<file path="src/rtl/param_updown_counter_with_load.sv">
// param_updown_counter_with_load: WIDTH-bit up/down counter driven by debounced buttons,
//   with level-sensitive parallel load, programmable STEP, and a wrap or saturate mode.
// Latency: counter, atMax, atMin and boundaryHit are registered. The counter changes at most
//   2**SCALER_BITS + 1 clocks after a synchronised button edge.
// Backpressure: none. Each press yields one request, held until the counter logic acks it.
// Ports:
//   systemClock, resetN (async, active-low)
//   upButton, downButton, loadButton  raw button inputs, synchronised internally
//   switches[WIDTH]                   load data
//   counter[WIDTH], atMax, atMin      registered count and boundary flags
//   boundaryHit                       1-cycle pulse when a wrap or clamp occurs
// Optional feature: define AUTO_REPEAT_EN for held-button auto repeat.
//   First repeat fires after 16 ticks, then one repeat every 4 ticks.
module param_updown_counter_with_load #(
  parameter int WIDTH       = 4,
  parameter int SCALER_BITS = 20,
  parameter int STEP        = 1,
  parameter int SATURATE    = 0
) (
  input  logic             systemClock,
  input  logic             resetN,
  input  logic             upButton,
  input  logic             downButton,
  input  logic             loadButton,
  input  logic [WIDTH-1:0] switches,
  output logic [WIDTH-1:0] counter,
  output logic             atMax,
  output logic             atMin,
  output logic             boundaryHit
);

  localparam logic [1:0] ST_IDLE     = 2'd0;
  localparam logic [1:0] ST_REQ      = 2'd1;
  localparam logic [1:0] ST_WAIT_REL = 2'd2;

  localparam logic [WIDTH:0]       STEP_X = (WIDTH+1)'(STEP);
  localparam logic [WIDTH:0]       MAX_X  = {1'b0, {WIDTH{1'b1}}};
  localparam logic [WIDTH-1:0]     MAX_W  = {WIDTH{1'b1}};
  localparam logic [SCALER_BITS-1:0] PS_ONE = SCALER_BITS'(1);

  // Two-flop synchronisers. Bit 1 is the synchronised value.
  logic [1:0] up_sync_q, dn_sync_q, ld_sync_q;
  logic [SCALER_BITS-1:0] prescaler_q;
  logic tick;
  logic [1:0] btn_sync;   // [0] = up, [1] = down
  logic ld_sync;
  logic [1:0] req;
  logic [1:0] ack;

  logic [WIDTH-1:0] counter_q, counter_d;
  logic             at_max_q, at_min_q, bhit_q, bhit_d;
  logic [WIDTH:0]   sum_x;
  logic [WIDTH-1:0] dif_w;

  always_ff @(posedge systemClock or negedge resetN) begin
    if (!resetN) begin
      up_sync_q   <= '0;
      dn_sync_q   <= '0;
      ld_sync_q   <= '0;
      prescaler_q <= '0;
    end else begin
      up_sync_q   <= {up_sync_q[0], upButton};
      dn_sync_q   <= {dn_sync_q[0], downButton};
      ld_sync_q   <= {ld_sync_q[0], loadButton};
      prescaler_q <= prescaler_q + PS_ONE;
    end
  end

  assign tick     = &prescaler_q;
  assign btn_sync = {dn_sync_q[1], up_sync_q[1]};
  assign ld_sync  = ld_sync_q[1];

  // Press detectors. A detector is disarmed after reset until it sees the button
  // released on a tick. A button still held through reset therefore cannot count
  // until it has been released and pressed again.
  for (genvar b = 0; b < 2; b++) begin : g_btn
    logic [1:0] state_q, state_d;
    logic       armed_q, armed_d;
`ifdef AUTO_REPEAT_EN
    logic [3:0] rpt_q, rpt_d;
    logic       first_q, first_d;   // next repeat is the long initial delay
`endif

    always_comb begin
      state_d = state_q;
      armed_d = armed_q;
`ifdef AUTO_REPEAT_EN
      rpt_d   = rpt_q;
      first_d = first_q;
`endif
      if (tick && !btn_sync[b]) armed_d = 1'b1;
      case (state_q)
        ST_IDLE: begin
          if (tick && btn_sync[b] && armed_q) begin
            state_d = ST_REQ;
`ifdef AUTO_REPEAT_EN
            rpt_d   = 4'd0;
            first_d = 1'b1;
`endif
          end
        end
        ST_REQ: begin
          if (ack[b]) state_d = ST_WAIT_REL;
        end
        ST_WAIT_REL: begin
          if (tick && !btn_sync[b]) begin
            state_d = ST_IDLE;
          end
`ifdef AUTO_REPEAT_EN
          else if (tick) begin
            // Ticks held in WAIT_REL: the 16th re-requests first, then every 4th.
            if (rpt_q == (first_q ? 4'd15 : 4'd3)) begin
              state_d = ST_REQ;
              rpt_d   = 4'd0;
              first_d = 1'b0;
            end else begin
              rpt_d = rpt_q + 4'd1;
            end
          end
`endif
        end
        default: state_d = ST_IDLE;
      endcase
    end

    always_ff @(posedge systemClock or negedge resetN) begin
      if (!resetN) begin
        state_q <= ST_IDLE;
        armed_q <= 1'b0;
`ifdef AUTO_REPEAT_EN
        rpt_q   <= 4'd0;
        first_q <= 1'b1;
`endif
      end else begin
        state_q <= state_d;
        armed_q <= armed_d;
`ifdef AUTO_REPEAT_EN
        rpt_q   <= rpt_d;
        first_q <= first_d;
`endif
      end
    end

    assign req[b] = (state_q == ST_REQ);
  end

  assign sum_x = {1'b0, counter_q} + STEP_X;
  assign dif_w = counter_q - STEP_X[WIDTH-1:0];

  // Counter update and request acknowledgement.
  // Priority: load > simultaneous up/down > up > down.
  // Requests are discarded for as long as the synchronised load is high, not only
  // on the tick that loads. A press made together with a held load therefore
  // cannot count on the following clock.
  always_comb begin
    counter_d = counter_q;
    bhit_d    = 1'b0;
    ack       = 2'b00;
    if (ld_sync) begin
      ack = req;
      if (tick) counter_d = switches;
    end else if (&req) begin
      ack = 2'b11;
    end else if (req[0]) begin
      ack[0] = 1'b1;
      if (sum_x > MAX_X) begin
        bhit_d    = 1'b1;
        counter_d = (SATURATE != 0) ? MAX_W : sum_x[WIDTH-1:0];
      end else begin
        counter_d = sum_x[WIDTH-1:0];
      end
    end else if (req[1]) begin
      ack[1] = 1'b1;
      if ({1'b0, counter_q} < STEP_X) begin
        bhit_d    = 1'b1;
        counter_d = (SATURATE != 0) ? '0 : dif_w;
      end else begin
        counter_d = dif_w;
      end
    end
  end

  // Flags are computed from the next count, so they align with counter.
  always_ff @(posedge systemClock or negedge resetN) begin
    if (!resetN) begin
      counter_q <= '0;
      at_max_q  <= 1'b0;
      at_min_q  <= 1'b1;
      bhit_q    <= 1'b0;
    end else begin
      counter_q <= counter_d;
      at_max_q  <= (counter_d == MAX_W);
      at_min_q  <= (counter_d == '0);
      bhit_q    <= bhit_d;
    end
  end

  assign counter     = counter_q;
  assign atMax       = at_max_q;
  assign atMin       = at_min_q;
  assign boundaryHit = bhit_q;

endmodule

</file>
<file path="config.mk">
export PLATFORM = asap7
export DESIGN_NAME = param_updown_counter_with_load
export DESIGN_NICKNAME = d
export VERILOG_FILES = /design/src/rtl/param_updown_counter_with_load.sv
export SDC_FILE = /design/constraint.sdc
export NUM_CORES = 1
export LEC_CHECK = 0
export ABC_AREA = 1
export ABC_CLOCK_PERIOD_IN_PS = 300
export CAP_MARGIN = 20
export CORE_MARGIN = 0.5
export CORE_UTILIZATION = 30
export CORNER = BC
export DETAILED_ROUTE_END_ITERATION = 6
export DONT_BUFFER_PORTS = 1
export GPL_TIMING_DRIVEN = 0
export HOLD_SLACK_MARGIN = 15.0
export RECOVER_POWER = 25
export SLEW_MARGIN = 30
export SYNTH_ARGS = -nofsm -noshare
export SYNTH_HDL_FRONTEND = slang
export SYNTH_SLANG_ARGS = --single-unit
</file>
<file path="constraint.sdc">
# times in ps, capacitances in fF
create_clock -name systemClock -period 300 [get_ports systemClock]
set_input_delay 45 -clock systemClock [delete_from_list [all_inputs] [get_ports systemClock]]
set_output_delay 45 -clock systemClock [all_outputs]
set_load 1 [all_outputs]
</file>
==> flow_results.org, run 1 <==
** Setup path
- Walking the worst path, the cells encountered are NOR2x2, NAND2x2, NOR2x2, NAND3x2, AND2x2, NOR2x1, NOR2x1, NAND2x2, NOR2x2.
- For this run, the slowest stage of the critical path takes between 50 and 60 ps.
- WP buf/inv :: 0
- Required time of the critical path :: roughly 330 ps
- Data arrives at the worst endpoint at 241 ps.
- STA classifies the critical path startpoint as a flop.
- The largest individual stage delay along the critical path comes from the cell DFFASRHQNx1.
- Counting stages on the worst path, the most repeated cell is NOR2x2.
- In this run the worst path has a maximum fanout of 10.
- The critical path is of the flop to flop type.
- The worst setup path is captured at a flop.
- Largest delay contributor family on the critical path :: simple AND/OR/NAND/NOR gates

** Timing
- Static timing analysis puts the maximum clock frequency at ~4700 MHz.
- After routing, the total negative slack on setup checks comes to 0 ps.
- The final count of pins violating max slew was 0.
- Min Tclk post-route :: between 200 and 250 ps
- Setup violations remaining at the end of the flow were counted as 0.
- Worst slew margin relative to its limit :: 0.600
- Clock Skew :: about 3.5 ps
- Setup repair after global routing missed its margin :: false
- For the pin with the worst max-slew slack, the measured transition is between 100 and 150 ps.
- Final Hold Slack :: ~22 ps
- Part of the cycle the worst path needs :: 0.713
- The count of final hold-check violations is 0.

** Placement
- RePlAce Congestion :: 0.495
- After legalization and detailed placement, the total HPWL measured 295 um.
- In this run the cell area measured after placement is about 34 um2.
- During placement, the flow inserted port buffers numbering 0.

** Final layout
- Final standard cell area without fillers :: ~35 um2
- Summing all flip-flop and latch instances after layout gives 14.8 um2.
- In the final design database the tool counted about 270 nets.
- Combined area of the multi-input logic cells :: ~13 um2
- The layout has between 400 and 500 filler cells.
- Number of diodes added for antenna fixing :: 0
- Layout cell share with drive strength beyond 1 :: 0.272
- P&R area growth vs syn :: 17.1%
- Measured on the finished design, the core utilization comes to 0.365.
- Most used cells in the layout excluding fill and tap cells :: DFFASRHQNx1, TIEHIx1, INVx1

** Clock tree
- For this design, the sink count on the clock tree is 39.
- Clock tree from TritonCTS :: built
- Clock latency of the later-clocked register in the worst-skew pair :: between 30 and 40 ps
- Max H-tree Level :: 2
- Buffers inserted during clock tree synthesis total 5.
- CTS Buffer Depth :: 2
- Post CTS Setup Buffer Count :: 0
- Clock slew at the register clock pins of the worst setup and hold paths :: 27 ps
- The tree is rooted in a BUFx2.

** Floorplanning
- 16 I/O pins were placed.
- Die Footprint :: between 100 and 150 um2
- Overall die height :: ~11 um
- After floorplanning, the core was divided into 36 placement rows.
- The initial utilization of the core area, before any placement, comes to 0.312.
- After floorplanning, the core was sized to cover 96.6 um2.
- The die is approximately 11 um wide.

** Outcome
- The flow ran to the end, and the final reports show no timing, DRC or antenna violations.

** Synth
- The synthesized netlist contains 24 unique library cells.
- For this run, the number of Yosys warnings is 1.
- Mean instance size in the synthesized netlist :: approximately 0.15 um2
- Total of flip-flops plus latches after synthesis :: 39
- For this run, the register share of the synthesized area comes to 0.491.
- Post-synthesis instance area :: about 30 um2
- Counting every instance in the synthesized netlist gives 200.

** Global routing
- Pin count of the biggest net entering global routing :: 40
- Global-route wire length before repair :: 680 um
- Overall track demand over capacity in global routing :: 0.0424
- Vias in the first global route :: approximately 1.7k
- Overflow left after global routing :: 0

** Pwr
- Total power density per cell area :: between 7000 and 8000 mW/mm2
- VDD sags by at most 1.75 mV.
- Pleak :: ~16 nW
- After layout, the design draws a total of 281 uW.

** Flow run
- Max-cap violations in this run came to 0.

** Drt
- Final routed DRC violation total :: 0
- Violation count after the first detailed-routing iteration :: 35
- Antenna Nets Post-Route :: 0
- In the routed layout, each cell is associated on average with a via count of around 5.
- Summing over every cut layer, the via total after detailed routing is roughly 1.7k.
- Detail-routed net length per standard cell :: approximately 1.2 um
- Summed over all layers, the routed wires come to ~380 um.
- Before antenna repair, the detailed router went through 2 iterations.

** Worst hold path
- The path class of the tightest hold or removal check is input port to flop.
[cell usage after synthesis]
cell type	n	area, um2
INVx1	33	1.44
OA21x2	3	0.306
NAND3x1	2	0.321
OAI21x1	9	1.05
TIEHIx1	1	0.0437
NOR2x1	24	2.10
AND2x2	9	0.787
XOR2x1	1	0.175
AND4x1	1	0.102
BUFx3	4	0.350
XOR2x2	13	2.08
AO21x1	11	0.962
AND2x4	1	0.146
NAND3x2	1	0.292
AND3x1	3	0.262
DFFASRHQNx1	39	14.8
OR2x2	3	0.262
NOR2x2	5	0.729
NAND2x2	9	1.31
NAND2x1	17	1.49
AOI21x1	6	0.700
AND5x1	2	0.233
INVx2	2	0.117
INVx3	1	0.0729
[where the power goes]
part,switching [mW],internal [mW],total [mW]
registers,0.00173,0.129,0.131
logic,0.0356,0.0178,0.0534
clock network,0.0661,0.0306,0.0966
total,0.103,0.177,0.281
[cell type report]
cell class	count	area share
inverter	36	0.0463
clock buffer	6	0.0124
multi-input combinational	120	0.377
tie	39	0.0484
tap	72	0.0595
buffer	4	0.00992
sequential	39	0.419
timing repair buffer	11	0.0227
clock inverter	2	0.00413
[kinds of logic (layout without fill, tap and decap cells)]
family,after synthesis,in the layout,synth area share
xor+xnor,14,14,0.0750
compound gates,29,29,0.100
other cells,1,39,0.00145
flops,39,39,0.491
simple gates,77,77,0.267
buf+inv,40,59,0.0658
[worst register-to-register path, delay by kind of cell (launching register included)]
family / cells / stage delay [ps]
AND/OR/NAND/NOR: 9 / 146
flip-flops: 1 / 56
[sequential cells by signal, summed over array words and instances (netlist names)]
register and count:
atMax 1, counter 4, prescaler_q 20, boundaryHit 1, ld_sync_q 2, g_btn.armed_q 2, dn_sync_q 2, g_btn.state_q 4
up_sync_q 2, atMin 1
[metal layers]
metal | routed length, um | global-route usage | vias to the layer above
M7 | 0 | 0 | -
M6 | 0 | 0 | 0
M5 | 9 | 0.0126 | 0
M4 | 20 | 0.0145 | 14
M3 | 192 | 0.0864 | 38
M2 | 157 | 0.0935 | 942
M1 | - | - | 672
[through the flow]
stage | instances | setup slack (ps)
floorplan | 238 | 102
global placement | 310 | 90.8
detailed placement | 310 | 90.2
CTS | 329 | 85.1
global route | 329 | 75.9
finish | 329 | 86.1
[what timing repair did]
item | CTS | global route
hold buffers | 11 | 0
resized for setup | 0 | 0
endpoints found under the hold margin | 43 | 0
[worst paths after layout]
check                                         startpoint                        to  slack [ps]  depth (start not counted)
worst min register to register    up_sync_q[0]$_DFF_PN0_    up_sync_q[1]$_DFF_PN0_          29                          1
worst min-delay path                         switches[1]      counter[1]$_DFF_PN0_          22                          3
worst max-delay path            prescaler_q[0]$_DFF_PN0_           atMin$_DFF_PN1_          86                          9
max in group asynchronous                         resetN           atMin$_DFF_PN1_         220                          1
worst max register to register  prescaler_q[0]$_DFF_PN0_           atMin$_DFF_PN1_          86                          9
min in group asynchronous                         resetN  prescaler_q[1]$_DFF_PN0_          25                          1
(Power assumes the default switching activity.)
==> run 2: changes to the inputs <==
--- a/config.mk
+++ b/config.mk
@@ -6,7 +6,7 @@
 export NUM_CORES = 1
 export LEC_CHECK = 0
 export ABC_AREA = 1
-export ABC_CLOCK_PERIOD_IN_PS = 300
+export ABC_CLOCK_PERIOD_IN_PS = 175
 export CAP_MARGIN = 20
 export CORE_MARGIN = 0.5
 export CORE_UTILIZATION = 30
==> constraint.sdc (replaced) <==
# times in ps, capacitances in fF
create_clock -name systemClock -period 175 [get_ports systemClock]
set_input_delay 26.25 -clock systemClock [delete_from_list [all_inputs] [get_ports systemClock]]
set_output_delay 26.25 -clock systemClock [all_outputs]
set_load 1 [all_outputs]
==> run 2 against run 1 <==
  * The run now ends with negative setup slack unresolved
  * Via count up 13%
  * Maximum frequency rose by 8.3%
  * Non-clock buffer count is 37 higher
  * Critical endpoint is now atMax$_DFF_PN0_
  * Largest cell class unchanged
  * Largest power group unchanged
==> flow_results.org, run 2 (synthesis results as in run 1) <==
** Timing
- The final count of pins violating max slew was 0.
- Final setup violation count :: 21
- Min Tclk post-route :: just under 200 ps
- Tightest Pin Transition :: 133 ps
- Fmax :: between 5000 and 6000 MHz
- Worst slew margin relative to its limit :: 0.584
- Worst setup margin :: -22.5 ps
- Clock Skew :: 4.14 ps
- Setup repair after global routing missed its margin :: true
- Of the available clock period, the critical path in the final layout requires 1.13.
- The count of final hold-check violations came to 0.

** Final layout
- Number of diodes added for antenna fixing :: 0
- Relative to the synthesized area, the layout overhead comes to 31.5%.
- The register with the most flip-flops in the final layout is prescaler_q.
- Net count reported at finish :: just over 300
- The finished cells cover 39.6 um2.
- Layout cell share with drive strength beyond 1 :: 0.403
- The top cell types in the final layout, fill and taps aside, are DFFASRHQNx1, TIEHIx1, INVx1.
- The register with the most flip-flops in the layout has 20 of them.
- Number of filler cells placed in the layout :: 520
- Summing all multi-input logic gate instances after layout gives approximately 14 um2.
- Area taken by flip-flops and latches :: between 10 and 15 um2

** Setup path
- Worst Setup Path Type :: flop to flop
- STA classifies the critical path endpoint as a flop.
- Data on the critical path is required at its endpoint by between 200 and 250 ps.
- Reg2Reg Depth :: 11
- Data on the critical path arrives at its endpoint at 225 ps.
- Along the worst path, the maximum fanout reaches 3.
- Counting stages on the worst path, the most repeated cell is NOR2x1.
- Startpoint type of the worst setup path :: flop
- Walking the worst path, the cells encountered are INVx1, NOR2x1, NAND2x1, NOR2x1, NOR2x1, NAND2x1, AOI21x1, INVx1, NAND2x2, NAND2x2, NOR2x2.
- Among all stages on the critical path, the largest delay is contributed by DFFASRHQNx1.
- Longest individual stage delay on the worst path :: between 50 and 60 ps

** Pwr
- Dividing total power by cell area gives a power density of about 12000 mW/mm2.
- The internal power of the cells totals about 310 uW.
- Net switching power of the design :: around 180 uW
- Peak VDD IR :: 3.57 mV
- Post-route total power :: 493 uW
- Of the total power, the share spent switching nets is 0.370.
- Power share of the clock group :: 0.342
- Pleak :: approximately 21 nW
- Combinational group share of total power :: 0.203
- The share of total power dissipated in sequential elements is 0.455.

** Drt
- After detailed routing, the total wire length is ~450 um.
- Summed over all nets, wire length on M4 after detailed routing comes to roughly 24 um.
- M2 Routed Length :: roughly 190 um
- For this run, the detailed router's first-pass iteration total came to 2.
- Detail-routed net length per standard cell :: between 1 and 1.5 um
- Via-to-Cell Ratio :: 5.11
- Antenna Nets Post-Route :: 0
- For this block, the initial DRC count from the detailed router was 26.
- Highest routing layer actually used :: M5
- The final route contains between 1.5k and 2k vias.
- Final routed DRC violation total :: 0
- Wire segments on M3 add up to ~230 um in the final route.

** Global routing
- The first global-routing pass estimated a little under 800 um of wire.
- The via count of the first global-routing pass came to about 1.8k.
- Overflow left after global routing :: 0
- Entering global routing, the biggest net connects 40 pins.
- Overall track demand over capacity in global routing :: 0.0487

** Floorplanning
- FP Rows :: 36
- The die is ~11 um wide.
- Core Box Area :: around 97 um2
- In this run the vertical extent of the chip is roughly 11 um.
- The die covers 121 um2.
- Starting utilization of the core area :: 0.312
- Boundary Pins :: 16

** Placement
- HPWL reported at the end of detailed placement :: slightly below 300 um
- Total placed instance area :: 34.0 um2
- RePlAce Congestion :: between 0.4 and 0.5
- Buffers placed on the I/O ports in this run total 0.

** Outcome
- The run finished, with violations left.
- The final reports fail on negative setup slack.

** Clock tree
- After clock tree synthesis, the clock-pin slew on the worst setup and hold paths is roughly 29 ps.
- Max H-tree Level :: 2
- The tree is rooted in a BUFx2.
- Number of sinks driven by the clock tree :: 39
- The longest clock path from root to sink contains 2 buffers.
- TritonCTS built the clock tree.
- The later pin in the worst-skew pair is clocked with a latency of between 30 and 40 ps.
- Counting the buffers created by CTS gives 5.

** Flow run
- Max-cap violations in this run came to 0.

** Worst hold path
- The path class of the tightest hold or removal check is input port to async pin.
run 2: cell count changes in the layout (fill, tap and decap cells not counted), moves of 2 or more:
| cell | delta |
|---|---|
| BUFx3 | +22 |
| BUFx2 | +10 |
| NOR2x1 | -5 |
| NAND2x2 | +3 |
| AND3x1 | -2 |
| BUFx6f | +4 |
| NOR2x2 | +5 |
| NAND2x1 | -3 |
run 2: power by group through the flow:
stage | clock, mW | combinational [mW] | sequential [mW]
floorplan | 0 | 0.0753 | 0.231
global placement | 0 | 0.0802 | 0.231
detailed placement | 0 | 0.0801 | 0.231
CTS | 0.172 | 0.0972 | 0.225
global route | 0.181 | 0.106 | 0.225
finish | 0.169 | 0.100 | 0.224
run 2: stage by stage:
stage / hold WS, ps / utilization / std cells / setup WS (ps) / setup TNS, ps
3_3_place_gp: 10.3 / 0.352 / 310 / -29.3 / -288
4_1_cts: 15.1 / 0.400 / 358 / -25.2 / -202
3_5_place_dp: 10.2 / 0.352 / 310 / -31.4 / -329
2_1_floorplan: 0.458 / - / 238 / -18.2 / -130
6_report: 13.1 / 0.410 / 367 / -22.5 / -254
5_1_grt: 16.9 / 0.410 / 367 / -31.7 / -383
run 2: repair_timing:
| action | 4_1_cts | 5_1_grt |
|---|---|---|
| gates cloned | 1 | 0 |
| hold endpoints to repair | 48 | 1 |
| pin swaps | 19 | 11 |
| endpoints found under the setup margin | 20 | 23 |
| hold buffers | 20 | 1 |
| setup buffers | 19 | 9 |
| resized for setup | 10 | 7 |
run 2: path summary, 6_finish.rpt:
kind	start	endpoint	slack, ps
max	g_btn[0].state_q[1]$_DFFE_PN0P_	atMax$_DFF_PN0_	-22
min	resetN	dn_sync_q[0]$_DFF_PN0_	13
max reg2reg	g_btn[0].state_q[1]$_DFFE_PN0P_	atMax$_DFF_PN0_	-22
min reg2reg	up_sync_q[0]$_DFF_PN0_	up_sync_q[1]$_DFF_PN0_	30
max in group asynchronous	resetN	atMin$_DFF_PN1_	102
min in group systemClock	switches[3]	counter[3]$_DFF_PN0_	18
run 2: metal layers:
| layer | vias up | track usage |
|---|---|---|
| M7 | - | 0 |
| M6 | 0 | 0 |
| M5 | 0 | 0.0112 |
| M4 | 13 | 0.0155 |
| M3 | 46 | 0.101 |
| M2 | 1068 | 0.110 |
| M1 | 748 | - |
run 2: worst max-delay path: cells and delay by family (launching register included):
family | cells | cell delay, ps
AO/OA/AOI/OAI | 1 | 13
AND/OR/NAND/NOR | 8 | 87
buffers and inverters | 2 | 29
flip-flops | 1 | 55
run 2: final cells by class:
class                   count  share of cell area
tie cells                  39              0.0431
multi-input cells         121               0.360
flip-flops and latches     39               0.373
clock buffers               6              0.0110
repair buffers             48               0.105
plain buffers               4             0.00884
well taps                  72              0.0530
inverters                  36              0.0420
clock inverters             2             0.00368
